## src/rtl/shift_out_pkg.sv

```systemverilog
// rtl/shift_out_pkg.sv - shared state encodings and count-width helper for shift_out
package shift_out_pkg;

    typedef enum logic {
        ST_IDLE  = 1'b0,
        ST_SHIFT = 1'b1
    } state_t;

    // Bits needed to count 0..width-1; never less than one bit.
    function automatic int count_width(input int width);
        return (width <= 2) ? 1 : $clog2(width);
    endfunction

endpackage

```

## src/rtl/shift_bit_counter.sv

```systemverilog
// rtl/shift_bit_counter.sv - bit counter with clear, increment and terminal-count flag
module shift_bit_counter
    import shift_out_pkg::*;
#(
    parameter int WIDTH = 32
) (
    input  logic clk,
    input  logic clr_n,
    input  logic i_clear,
    input  logic i_inc,
    output logic o_terminal
);

    localparam int CW = count_width(WIDTH);

    logic [CW-1:0] r_count;

    // Count shifted bits; clear wins over increment so the count wraps to 0 at word end.
    always_ff @(posedge clk or negedge clr_n) begin
        if (!clr_n) begin
            r_count <= '0;
        end else if (i_clear) begin
            r_count <= '0;
        end else if (i_inc) begin
            r_count <= r_count + 1'b1;
        end
    end

    assign o_terminal = (r_count == CW'(WIDTH - 1));

endmodule

```

## src/rtl/shift_out.sv

```systemverilog
// rtl/shift_out.sv - parallel-in serial-out transmitter, MSB first, enable-strobed
module shift_out
    import shift_out_pkg::*;
#(
    parameter int WIDTH = 32
) (
    input  logic             clk,
    input  logic             clr_n,
    input  logic [WIDTH-1:0] din,
    input  logic             load,
    output logic             ready,
    input  logic             enable,
    output logic             so,
    output logic             busy,
    output logic             done
);

    state_t           r_state;
    logic [WIDTH-1:0] r_shreg;
    logic             r_done;

    logic             w_accept;
    logic             w_step;
    logic             w_last;
    logic             w_terminal;

    assign w_accept = (r_state == ST_IDLE) && load;
    assign w_step   = (r_state == ST_SHIFT) && enable;
    assign w_last   = w_step && w_terminal;

    shift_bit_counter #(
        .WIDTH (WIDTH)
    ) u_counter (
        .clk        (clk),
        .clr_n      (clr_n),
        .i_clear    (w_accept || w_last),
        .i_inc      (w_step),
        .o_terminal (w_terminal)
    );

    // Load/shift FSM; enable is ignored while idle so the first bit gets a full enable period.
    always_ff @(posedge clk or negedge clr_n) begin
        if (!clr_n) begin
            r_state <= ST_IDLE;
            r_shreg <= '0;
            r_done  <= 1'b0;
        end else begin
            case (r_state)
                ST_IDLE: begin
                    if (load) begin
                        r_shreg <= din;
                        r_done  <= 1'b0;
                        r_state <= ST_SHIFT;
                    end
                end
                ST_SHIFT: begin
                    if (enable) begin
                        r_shreg <= {r_shreg[WIDTH-2:0], 1'b0};
                        if (w_terminal) begin
                            r_done  <= 1'b1;
                            r_state <= ST_IDLE;
                        end
                    end
                end
                default: r_state <= ST_IDLE;
            endcase
        end
    end

    // The MSB of the zero-filled shift register is the registered serial bit: it holds
    // din's MSB after a load, the next bit after each shift, and 0 after the last shift.
    assign so    = r_shreg[WIDTH-1];
    assign done  = r_done;
    assign ready = (r_state == ST_IDLE);
    assign busy  = (r_state == ST_SHIFT);

endmodule
```

## config.mk

```make
export PLATFORM = ihp-sg13g2
export DESIGN_NAME = shift_out
export DESIGN_NICKNAME = d
export VERILOG_FILES = /design/src/rtl/shift_out_pkg.sv /design/src/rtl/shift_bit_counter.sv /design/src/rtl/shift_out.sv
export SDC_FILE = /design/constraint.sdc
export NUM_CORES = 1
export LEC_CHECK = 0
export BUFFER_PORTS_ARGS = -buffer_cell sg13g2_buf_2
export CORE_ASPECT_RATIO = 0.7
export CORE_MARGIN = 20
export CORE_UTILIZATION = 50
export CTS_CLUSTER_SIZE = 7
export DETAILED_ROUTE_END_ITERATION = 7
export PLACE_DENSITY = 0.83
export SLEW_MARGIN = 25
export SYNTH_ARGS = -nofsm -noshare
export SYNTH_HDL_FRONTEND = slang
export SYNTH_SLANG_ARGS = --single-unit
```

## constraint.sdc

```tcl
create_clock -name clk -period 1.7 [get_ports clk]
set_input_delay 0 -clock clk [delete_from_list [all_inputs] [get_ports clk]]
set_output_delay 0 -clock clk [all_outputs]
set_load 0.01 [all_outputs]
```

==> results of run 1 <==
-- per-stage QoR --
stage,power [mW],hold WS [ns],std cells
detailed placement,2.85,0.215,262
CTS,3.26,0.000586,281
global placement,2.80,0.212,262
global route,3.45,0.00214,288
finish,3.25,0.0114,288
floorplan,2.68,0.0970,211
-- synth_stat cells, types with 2 or more instances --
library cell | n | area [um2]
nand2_1 | 5 | 36.3
buf_2 | 3 | 27.2
a21oi_1 | 34 | 308
buf_8 | 6 | 142
nor2b_1 | 2 | 18.1
nor2_1 | 3 | 21.8
o21ai_1 | 5 | 45.4
dfrbpq_1 | 39 | 1910
buf_1 | 3 | 21.8
nor2_2 | 29 | 316
inv_1 | 2 | 10.9
buf_16 | 3 | 136
and2_1 | 31 | 281
xor2_1 | 3 | 43.5
a21oi_2 | 31 | 450
nand3_1 | 2 | 18.1
-- cell type report --
type | instances | share of cell area, %
multi-input cells | 154 | 36.5
inverters | 3 | 0.480
clock buffers | 9 | 2.88
flip-flops and latches | 39 | 42.1
clock inverters | 1 | 0.120
repair buffers | 82 | 18.0
-- flip-flops by register name, indices dropped and copies added (netlist names) --
name,cells
r_shreg,32
busy,1
done,1
u_counter.r_count,5
-- cell families after synthesis --
kind of cell	Yosys count
AND/OR/NAND/NOR	77
AO/OA/AOI/OAI	72
flip-flops	39
buffers and inverters	18
XOR/XNOR	4
multiplexers	1
-- power groups by stage --
stage	Combinational [mW]	Clock, mW	Sequential, mW
2_1_floorplan	0.797	0	1.88
3_5_place_dp	0.926	0	1.92
6_report	0.946	0.392	1.91
4_1_cts	0.944	0.401	1.91
5_1_grt	1.07	0.434	1.94
3_3_place_gp	0.879	0	1.92
-- path summary, 6_finish.rpt --
check	startpoint	slack [ns]	cells past startpoint	endpoint
max	busy	0.42	6	r_shreg[0]
min	din[7]	0.01	3	r_shreg[7]
max reg2reg	busy	0.42	6	r_shreg[0]
min reg2reg	r_shreg[8]	0.30	2	r_shreg[8]
max in group asynchronous	clr_n	0.81	4	r_shreg[7]
min in group asynchronous	clr_n	0.35	2	r_shreg[20]
-- what timing repair did --
item                                   4_1_cts  5_1_grt
endpoints found under the hold margin       10        7
hold buffers                                 9        7
setup endpoints to repair                    0        0
resized for setup                            0        0
-- per-layer routing --
metal	routed length (um)	share of wire [%]	up-vias
Metal2	3650	54	713
Metal3	3020	45	19
Metal4	112	1.7	2
Metal1	-	-	892
Metal5	6	0.088	-
-- critical path, stage by stage, from the launching register on --
cell and delay (ns):
dfrbpq_1 0.19, buf_1 0.17, buf_1 0.18, and2_1 0.13, nand2b_1 0.06, o21ai_1 0.04
dlygate4sd3_1 0.39
==> reports/metrics.csv, run 1 <==
stage,metric,value,unit
routing,number of search-and-repair iterations in the first detailed-routing pass,4,
critical_path,Crit Path Max Fanout,8,
global_routing,most used routing layer,Metal2,
floorplanning,chip width,146,um
routing,average via count per standard cell,5.65,
clock_tree,clk sinks,39,
floorplanning,tapcell count,0,
floorplanning,core area,0.00715,mm2
synthesis,Post-Synthesis Net Count,247,
global_routing,overflow left after global routing,0,
placement,count of input and output buffers,39,
finish,"leading cell types in the layout, fill and taps excluded","buf_2 (42), dfrbpq_1 (39), a21oi_1 (34), and2_1 (31), a21oi_2 (31)",
timing,post-route clock skew,0.00401,ns
synthesis,count of cell types in the netlist,26,
placement,worst setup timing slack at the placement stage,0.448,ns
global_routing,largest net degree at the start of global routing,9,
global_routing,Metal3 Track Usage GR,9.55,%
pwr,Leakage Power,196,nW
clock_tree,Clock Pin Slew Worst Setup and Hold Paths,0.04,ns
finish,multi-input combinational cell area,0.00165,mm2
pwr,portion of total power attributed to the clock network,12.1,%
routing,Vias,1626,
floorplanning,effective utilization at floorplan,54.7,%
clock_tree,TritonCTS clock tree,done,
finish,Layout Area Growth over Synthesis,16.0,%
global_routing,Total GRT Usage,6.12,%
synthesis,synthesis-stage register bit count,39,
floorplanning,std cell rows,18,
finish,Sequential cell area,0.00191,mm2
clock_tree,Clock H-tree levels,3,
routing,number of DRC markers after the initial detailed-route iteration,106,
global_routing,initial antenna violation count,0,
synthesis,"Avg Cell Area, Syn",18.5,um2
synthesis,compound-gate portion of the synthesized area,21.1,%
clock_tree,number of buffers added for setup after CTS,0,
synthesis,multiplexer share of the synthesized area,0.464,%
floorplanning,overall die area,0.0166,mm2
timing,Setup TNS Final,0,ns
pwr,share of total power in sequential cells,58.8,%
timing,RSZ-0062 raised after global routing,false,
critical_path,critical path required time,1.81,ns
clock_tree,CTS root buffer,buf_4,
routing,final WL,6.79,mm
critical_path,Crit Path Category,flop to flop,
pwr,power density relative to cell area,715,mW/mm2
finish,most frequent standard cell in the layout excluding fill and tap cells,buf_2,
finish,number of fillers in the final layout,366,
placement,post-DP HPWL,5.26,mm
pwr,switching power as a share of total power,26.0,%
synthesis,dominant combinational cell family by area after synthesis,compound AO/OA/AOI/OAI gates,
finish,fraction of final layout cells with drive strength greater than 1,38.9,%
global_routing,first-pass GRT wire length,11.0,mm
finish,antenna cells,0,
clock_tree,worst-skew pair later-pin latency,0.22,ns
min_path,Hold Path Class,input port to flop,
timing,Slew @ Worst Pin,0.246,ns
global_routing,GR Metal4 Demand/Resource,0,%
clock_tree,TritonCTS buffer count,9,
finish,nets,325,
routing,detailed-route wire length per cell,23.6,um
timing,final slew viol count,0,
pwr,proportion of power drawn by combinational gates,29.1,%
routing,drc violations,0,
critical_path,kind of start point of the critical path,flop,
timing,max-fanout violation count,0,
timing,normalized max-slew margin,90.2,%
timing,final hold violations,0,
synthesis,netlist area before placement,0.00391,mm2
synthesis,top flip-flop cell by instance count after synthesis,dfrbpq_1,
critical_path,critical path endpoint category,flop,
synthesis,XOR/XNOR share of the synthesized area,1.48,%
timing,setup-violating endpoint count in the final report,0,
synthesis,Simple-Gate Fraction of Synth Area,19.2,%
timing,final critical-path share of the clock period,75.5,%
placement,placed inst area,0.00414,mm2
clock_tree,number of buffers between clock root and the deepest sink,2,
critical_path,arrival time reported for the critical path endpoint,1.39,ns
finish,"Design Area, Final",0.00454,mm2
synthesis,share of synthesized area occupied by flip-flops and latches,48.8,%
pwr,power spent charging and discharging nets,0.844,mW
placement,RePlAce Congestion,0.496,
synthesis,synthesized instance count,211,
routing,DRT antenna net count,0,
global_routing,global-route track usage on Metal2,15.9,%
pwr,worst supply voltage drop on vdd,5850,uV
timing,Final Critical Period,1.28,ns
job,max-cap violation count,0,
synthesis,number of synthesis warnings,1,
floorplanning,ports placed on the boundary,40,
pwr,internal cell power,2.40,mW
finish,share of the core filled with cells in the final layout,63.5,%
floorplanning,overall die height,114,um
timing,highest clock rate,779,MHz
status,result of the run,"complete, no violations",
global_routing,number of global-route vias before repair,1735,
timing,"Worst Setup Slack, final",0.417,ns
No activity file was read; power rests on OpenSTA's default activity.
==> run 2, diff against run 1 <==
--- a/config.mk
+++ b/config.mk
@@ -5,13 +5,14 @@
 export SDC_FILE = /design/constraint.sdc
 export NUM_CORES = 1
 export LEC_CHECK = 0
+export ABC_AREA = 1
 export BUFFER_PORTS_ARGS = -buffer_cell sg13g2_buf_2
 export CORE_ASPECT_RATIO = 0.7
 export CORE_MARGIN = 20
 export CORE_UTILIZATION = 50
 export CTS_CLUSTER_SIZE = 7
 export DETAILED_ROUTE_END_ITERATION = 7
-export PLACE_DENSITY = 0.83
+export PLACE_DENSITY = 0.84
 export SLEW_MARGIN = 25
 export SYNTH_ARGS = -nofsm -noshare
 export SYNTH_HDL_FRONTEND = slang
==> constraint.sdc (replaced) <==
create_clock -name clk -period 1.34 [get_ports clk]
set_input_delay 0 -clock clk [delete_from_list [all_inputs] [get_ports clk]]
set_output_delay 0 -clock clk [all_outputs]
set_load 0.01 [all_outputs]
==> reports/metrics.csv, run 2 <==
stage,metric,value,unit,change
status,result of the run,"complete, no violations",,
routing,DRT antenna net count,0,,unchanged
floorplanning,ports placed on the boundary,40,,unchanged
synthesis,largest area contributor in the netlist,dfrbpq_1,,
floorplanning,std cell rows,18,,unchanged
finish,most frequent standard cell in the layout excluding fill and tap cells,buf_2,,
finish,number of fillers in the final layout,403,,+10%
synthesis,netlist area before placement,0.00365,mm2,-6.8%
timing,final slew viol count,0,,unchanged
placement,count of input and output buffers,39,,unchanged
clock_tree,Clock H-tree levels,3,,unchanged
finish,Biggest register,r_shreg,,
finish,Sequential cell area,0.00191,mm2,unchanged
floorplanning,chip width,142,um,-2.5%
finish,fraction of final layout cells with drive strength greater than 1,16.8,%,-22 points
placement,RePlAce Congestion,0.510,,+2.7%
finish,antenna cells,0,,unchanged
finish,Layout Area Growth over Synthesis,13.6,%,
global_routing,largest net degree at the start of global routing,9,,unchanged
global_routing,Total GRT Usage,5.67,%,-0.45 points
synthesis,synthesis-stage register bit count,39,,unchanged
routing,drc violations,0,,unchanged
timing,max-fanout violation count,0,,unchanged
routing,final WL,6.13,mm,-9.7%
floorplanning,effective utilization at floorplan,52.7,%,-2.0 points
synthesis,count of cell types in the netlist,16,,-38%
clock_tree,number of cells upsized or downsized after cts,0,,unchanged
routing,average via count per standard cell,5.34,,-5.4%
synthesis,number of synthesis warnings,1,,unchanged
finish,flip-flop count of the largest register after layout,32,,unchanged
critical_path,kind of start point of the critical path,flop,,
clock_tree,number of buffers added for setup after CTS,0,,unchanged
synthesis,synthesized instance count,245,,+16%
finish,multi-input combinational cell area,0.00128,mm2,-22%
timing,normalized max-slew margin,91.9,%,+1.7 points
timing,highest clock rate,859,MHz,+10%
synthesis,largest cells by area after synthesis,"dfrbpq_1 (52%), a21oi_1 (8.0%), nand2_1 (7.8%), nor2_1 (7.8%), o21ai_1 (7.7%)",,
timing,Final Critical Period,1.16,ns,-0.119 ns
routing,number of DRC markers after the initial detailed-route iteration,89,,-16%
job,max-cap violation count,0,,unchanged
critical_path,Crit Path Max Fanout,8,,unchanged
clock_tree,worst-skew pair later-pin latency,0.22,ns,about the same
synthesis,top flip-flop cell by instance count after synthesis,dfrbpq_1,,
global_routing,initial antenna violation count,0,,unchanged
timing,post-route clock skew,0.00455,ns,+0.000534 ns
critical_path,critical path required time,1.43,ns,-0.38 ns
placement,post-DP HPWL,4.81,mm,-8.6%
global_routing,number of global-route vias before repair,1677,,-3.3%
clock_tree,TritonCTS buffer count,9,,unchanged
finish,leading registers by flop count,"r_shreg: 32 flops, u_counter.r_count: 5 flops",,
clock_tree,Clock Pin Slew Worst Setup and Hold Paths,0.04,ns,about the same
floorplanning,overall die height,111,um,-2.2%
synthesis,Post-synth top cells,"dfrbpq_1 (39), nand2_1 (39), nor2_1 (39)",,
critical_path,flop-to-flop setup slack,0.18,ns,-0.24 ns
critical_path,critical path endpoint category,flop,,
floorplanning,core area,0.00692,mm2,-3.2%
synthesis,Post-Synthesis Net Count,281,,+14%
synthesis,top-area cell type share of the netlist area,52.4,%,+3.6 points
timing,final hold violations,0,,unchanged
clock_tree,number of buffers between clock root and the deepest sink,2,,unchanged
timing,setup-violating endpoint count in the final report,0,,unchanged
pwr,Leakage Power,191,nW,-2.4%
clock_tree,TritonCTS clock tree,done,,
timing,Slew @ Worst Pin,0.203,ns,-0.0433 ns
routing,Vias,1651,,+1.5%
timing,Setup TNS Final,0,ns,unchanged
clock_tree,clk sinks,39,,unchanged
finish,"leading cell types in the layout, fill and taps excluded","buf_2 (40), nor2_1 (39), nand2_1 (39), dfrbpq_1 (39), inv_1 (36)",,
timing,final critical-path share of the clock period,86.9,%,+11 points
clock_tree,hold-fix buffer count after cts,4,,-5
synthesis,share of synthesized area occupied by flip-flops and latches,52.4,%,+3.6 points
timing,RSZ-0062 raised after global routing,false,,
global_routing,overflow left after global routing,0,,unchanged
pwr,worst supply voltage drop on vdd,12800,uV,+120%
floorplanning,overall die area,0.0158,mm2,-4.7%
critical_path,Crit Path Category,flop to flop,,
routing,detailed-route wire length per cell,19.8,um,-16%
global_routing,first-pass GRT wire length,9.83,mm,-11%
synthesis,"Avg Cell Area, Syn",14.9,um2,-20%
finish,nets,346,,+6.5%
clock_tree,CTS root buffer,buf_4,,
pwr,power density relative to cell area,957,mW/mm2,+34%
routing,number of search-and-repair iterations in the first detailed-routing pass,4,,unchanged
placement,worst setup timing slack at the placement stage,0.201,ns,-0.247 ns
critical_path,arrival time reported for the critical path endpoint,1.26,ns,-0.13 ns
min_path,Hold Path Class,input port to flop,,
timing,"Worst Setup Slack, final",0.176,ns,-0.241 ns
floorplanning,tapcell count,0,,unchanged
[run 2: cell count changes after synthesis, moves of 2 or more]
| cell | delta |
|---|---|
| o21ai_1 | +26 |
| buf_8 | +2 |
| nor2b_1 | +2 |
| xor2_1 | -3 |
| buf_16 | -3 |
| nand2_2 | +2 |
| a21oi_1 | -2 |
| nor2_1 | +36 |
| nand2_1 | +34 |
| nor2_2 | -29 |
| nand2b_1 | +4 |
| inv_1 | +33 |
| a21oi_2 | -31 |
| and2_1 | -31 |
[run 2: cells by family after synthesis]
group	Yosys count	share of synthesized area [%]
AO/OA/AOI/OAI	65	16.4
buffers and inverters	50	12.4
flip-flops	39	52.4
AND/OR/NAND/NOR	91	18.9
[run 2: per-layer routing]
metal | track usage (%) | wire (um) | vias up
Metal1 | - | - | 921
Metal2 | 14.2 | 3310 | 702
Metal3 | 8.97 | 2730 | 28
Metal4 | 0.149 | 91 | 0
Metal5 | 0 | 0 | -
[run 2: power by group]
part	internal [mW]	total (mW)	switching (mW)
clock	0.248	0.497	0.249
sequential	2.31	2.43	0.119
combinational	0.437	1.04	0.598
[run 2: cell type report]
type / instances / area share (%)
flip-flops and latches: 39 / 46.1
inverters: 36 / 5.04
multi-input cells: 156 / 31.0
clock buffers: 9 / 3.15
clock inverters: 1 / 0.131
repair buffers: 68 / 14.5
[run 2: through the flow]
stage	utilization [%]	hold WS, ns	total power, mW	instances	cell area [um2]
3_5_place_dp	56.9	0.192	3.47	295	3940
5_1_grt	59.8	0.0119	4.20	309	4140
6_report	59.8	0.0178	3.96	309	4140
3_3_place_gp	56.9	0.190	3.42	295	3940
2_1_floorplan	-	0.0970	3.26	245	3650
4_1_cts	59.8	0.00553	3.98	309	4140
[run 2: path summary, 6_finish.rpt]
path / start / end / depth (start not counted)
setup / recovery: busy / r_shreg[22] / 6
min in group asynchronous: clr_n / r_shreg[24] / 2
hold reg to reg: r_shreg[31] / r_shreg[31] / 2
max in group asynchronous: clr_n / r_shreg[2] / 4
setup reg to reg: busy / r_shreg[22] / 6
hold / removal: din[28] / r_shreg[28] / 5
[run 2: critical path: stages, from the launching register on]
cell and delay, ns:
dfrbpq_1 0.30, nand2_1 0.13, nand2_2 0.09, buf_1 0.16
buf_1 0.19, nand2_1 0.10, o21ai_1 0.05
==> run 3, diff against run 2 <==
--- a/config.mk
+++ b/config.mk
@@ -16,4 +16,5 @@
 export SLEW_MARGIN = 25
 export SYNTH_ARGS = -nofsm -noshare
 export SYNTH_HDL_FRONTEND = slang
+export SYNTH_HIERARCHICAL = 1
 export SYNTH_SLANG_ARGS = --single-unit
==> reports/metrics.csv, run 3 <==
stage,metric,value,unit,change
status,result of the run,"complete, no violations",,
floorplanning,tapcell count,0,,unchanged
critical_path,start point of the critical path,busy,,
finish,number of fillers in the final layout,391,,-3.0%
routing,DRT antenna net count,0,,unchanged
finish,leading registers by flop count,"r_shreg: 32 flops, u_counter/r_count: 5 flops",,
synthesis,top-area cell type share of the netlist area,49.8,%,-2.6 points
synthesis,netlist area before placement,0.00384,mm2,+5.2%
timing,Slew @ Worst Pin,0.247,ns,+0.0440 ns
synthesis,largest cells by area after synthesis,"dfrbpq_1 (50%), nand2_1 (30%), nand3_1 (7.8%), buf_8 (2.5%), nand2_2 (1.4%)",,
finish,fraction of final layout cells with drive strength greater than 1,16.7,%,-0.11 points
clock_tree,TritonCTS buffer count,9,,unchanged
finish,Biggest register,r_shreg,,
clock_tree,Clock Pin Slew Worst Setup and Hold Paths,0.04,ns,about the same
pwr,portion of total power attributed to the clock network,13.5,%,+1.0 points
finish,antenna cells,0,,unchanged
global_routing,initial antenna violation count,0,,unchanged
synthesis,Post-synth top cells,"nand2_1 (161), dfrbpq_1 (39), nand3_1 (33)",,
finish,most frequent standard cell in the layout excluding fill and tap cells,nand2_1,,
routing,average via count per standard cell,5.44,,+1.7%
finish,flip-flop count of the largest register after layout,32,,unchanged
synthesis,synthesized instance count,279,,+14%
finish,Layout Cells excl Fill,347,,+12%
pwr,internal cell power,2.78,mW,-7.2%
timing,final critical-path share of the clock period,72.8,%,-14 points
clock_tree,Clock H-tree levels,3,,unchanged
critical_path,critical path required time,1.45,ns,+0.02 ns
clock_tree,number of buffers added for setup after CTS,0,,unchanged
min_path,Hold Path Origin,din[6],,
synthesis,Post-Synthesis Net Count,315,,+12%
floorplanning,effective utilization at floorplan,54.1,%,+1.5 points
placement,RePlAce Congestion,0.501,,-1.7%
global_routing,global-route track usage on Metal2,15.4,%,+1.2 points
synthesis,"Avg Cell Area, Syn",13.8,um2,-7.6%
job,max-cap violation count,0,,unchanged
timing,Setup TNS Final,0,ns,unchanged
timing,RSZ-0062 raised after global routing,false,,
global_routing,overflow left after global routing,0,,unchanged
finish,Layout Area Growth over Synthesis,15.1,%,
placement,cell count after placement,334,,+13%
synthesis,count of cell types in the netlist,18,,+2
synthesis,largest area contributor in the netlist,dfrbpq_1,,
routing,detailed-route wire length per cell,19.9,um,+0.59%
routing,drc violations,0,,unchanged
finish,"leading cell types in the layout, fill and taps excluded","nand2_1 (161), dfrbpq_1 (39), buf_2 (39), nand3_1 (33), buf_1 (32)",,
critical_path,slowest cell delay on critical path,0.24,ns,-0.06 ns
clock_tree,TritonCTS clock tree,done,,
critical_path,Crit Path Category,flop to flop,,
pwr,worst supply voltage drop on vdd,8680,uV,-32%
global_routing,Metal3 Track Usage GR,10.7,%,+1.7 points
timing,post-route clock skew,0.00184,ns,-0.00270 ns
routing,Vias,1886,,+14%
global_routing,Total GRT Usage,6.37,%,+0.71 points
floorplanning,ports placed on the boundary,40,,unchanged
synthesis,most common cell in the netlist,nand2_1,,
clock_tree,CTS root buffer,buf_4,,
floorplanning,core area,0.00709,mm2,+2.4%
floorplanning,chip width,145,um,+1.9%
global_routing,most used routing layer,Metal2,,
pwr,Leakage Power,185,nW,-3.1%
timing,setup-violating endpoint count in the final report,0,,unchanged
synthesis,number of synthesis warnings,4,,+3
finish,Sequential cell area,0.00191,mm2,unchanged
clock_tree,worst-skew pair later-pin latency,0.22,ns,about the same
global_routing,first-pass GRT wire length,11.8,mm,+20%
timing,final hold violations,0,,unchanged
finish,multi-input combinational cell area,0.00167,mm2,+30%
floorplanning,overall die area,0.0164,mm2,+3.5%
critical_path,arrival time reported for the critical path endpoint,1.08,ns,-0.18 ns
synthesis,top flip-flop cell by instance count after synthesis,dfrbpq_1,,
min_path,Hold Path Class,input port to flop,,
global_routing,number of global-route vias before repair,1996,,+19%
synthesis,share of synthesized area occupied by flip-flops and latches,49.8,%,-2.6 points
timing,highest clock rate,1020,MHz,+19%
placement,post-DP HPWL,5.44,mm,+13%
timing,final slew viol count,0,,unchanged
critical_path,critical path endpoint category,flop,,
global_routing,largest net degree at the start of global routing,9,,unchanged
pwr,share of total power in sequential cells,63.4,%,+2.1 points
pwr,power density relative to cell area,826,mW/mm2,-14%
pwr,power spent charging and discharging nets,0.869,mW,-10%
routing,number of DRC markers after the initial detailed-route iteration,93,,+4.5%
critical_path,Crit path top cell by count,nand2_1,,
critical_path,kind of start point of the critical path,flop,,
critical_path,cell-by-cell listing of the critical path,"buf_1, buf_1, nand2_1, nand2_1, nand2_1, nand2_1",,
global_routing,GR Metal4 Demand/Resource,0.147,%,-0.0017 points
placement,count of input and output buffers,39,,unchanged
floorplanning,std cell rows,18,,unchanged
routing,number of search-and-repair iterations in the first detailed-routing pass,4,,unchanged
finish,nets,384,,+11%
critical_path,Crit Path Max Fanout,8,,unchanged
critical_path,crit path max-delay cell type,dfrbpq_1,,
clock_tree,number of buffers between clock root and the deepest sink,2,,unchanged
clock_tree,clk sinks,39,,unchanged
routing,final WL,6.92,mm,+13%
synthesis,synthesis-stage register bit count,39,,unchanged
pwr,proportion of power drawn by combinational gates,23.2,%,-2.9 points
floorplanning,overall die height,113,um,+1.7%
timing,Final Critical Period,0.976,ns,-0.188 ns
timing,normalized max-slew margin,90.2,%,-1.8 points
critical_path,Reg2Reg Launch Point,busy,,
pwr,switching power as a share of total power,23.8,%,-0.58 points
timing,max-fanout violation count,0,,unchanged
run 3: repair_timing:
item                      in CTS  in global routing
resized for setup              0                  0
hold buffers                   2                  1
hold endpoints to repair       2                  3
run 3: worst max-delay path, delay by kind of cell, from the launching register on:
family,cells,cell delay (ns)
buf+inv,2,0.39
simple gates,4,0.24
flops,1,0.24
run 3: final timing paths:
check / depth (start not counted) / slack [ns] / to
min: 5 / 0.02 / r_shreg[6]
max reg2reg: 6 / 0.36 / r_shreg[30]
min reg2reg: 2 / 0.30 / r_shreg[23]
max: 6 / 0.36 / r_shreg[30]
min in group asynchronous: 2 / 0.37 / r_shreg[31]
max in group asynchronous: 4 / 0.55 / u_counter/r_count[4]
run 3: per-layer routing:
metal	vias to the layer above	routed length (um)
Metal5	-	0
Metal4	0	157
Metal3	33	3300
Metal2	814	3470
Metal1	1039	-
run 3: area by class of cell:
type,count,area share (%)
flip-flops and latches,39,43.3
clock inverters,1,0.123
repair buffers,74,14.4
clock buffers,9,2.96
inverters,9,1.36
multi-input cells,215,37.9
run 3: power by group through the flow:
stage | Clock [mW] | Sequential, mW | Combinational (mW)
2_1_floorplan | 0 | 2.29 | 0.654
3_3_place_gp | 0 | 2.32 | 0.820
4_1_cts | 0.509 | 2.31 | 0.851
6_report | 0.491 | 2.31 | 0.846
5_1_grt | 0.552 | 2.35 | 0.982
3_5_place_dp | 0 | 2.33 | 0.841
run 3: cells by family after synthesis:
logic type	synth area share, %
AOI/OAI and AO/OA	1.23
buffers and inverters	6.57
DFF	49.8
and+or+nand+nor	42.4
run 3: metrics by stage:
stage | utilization (%) | instance area [um2] | power, mW | setup WS, ns | hold WS [ns]
finish | 62.3 | 4420 | 3.65 | 0.364 | 0.0199
global route | 62.3 | 4420 | 3.88 | 0.269 | 0.00155
CTS | 62.1 | 4400 | 3.67 | 0.350 | 0.00146
detailed placement | 59.7 | 4230 | 3.17 | 0.377 | 0.184
global placement | 59.7 | 4230 | 3.14 | 0.401 | 0.183
floorplan | - | 3840 | 2.95 | 0.451 | 0.0970
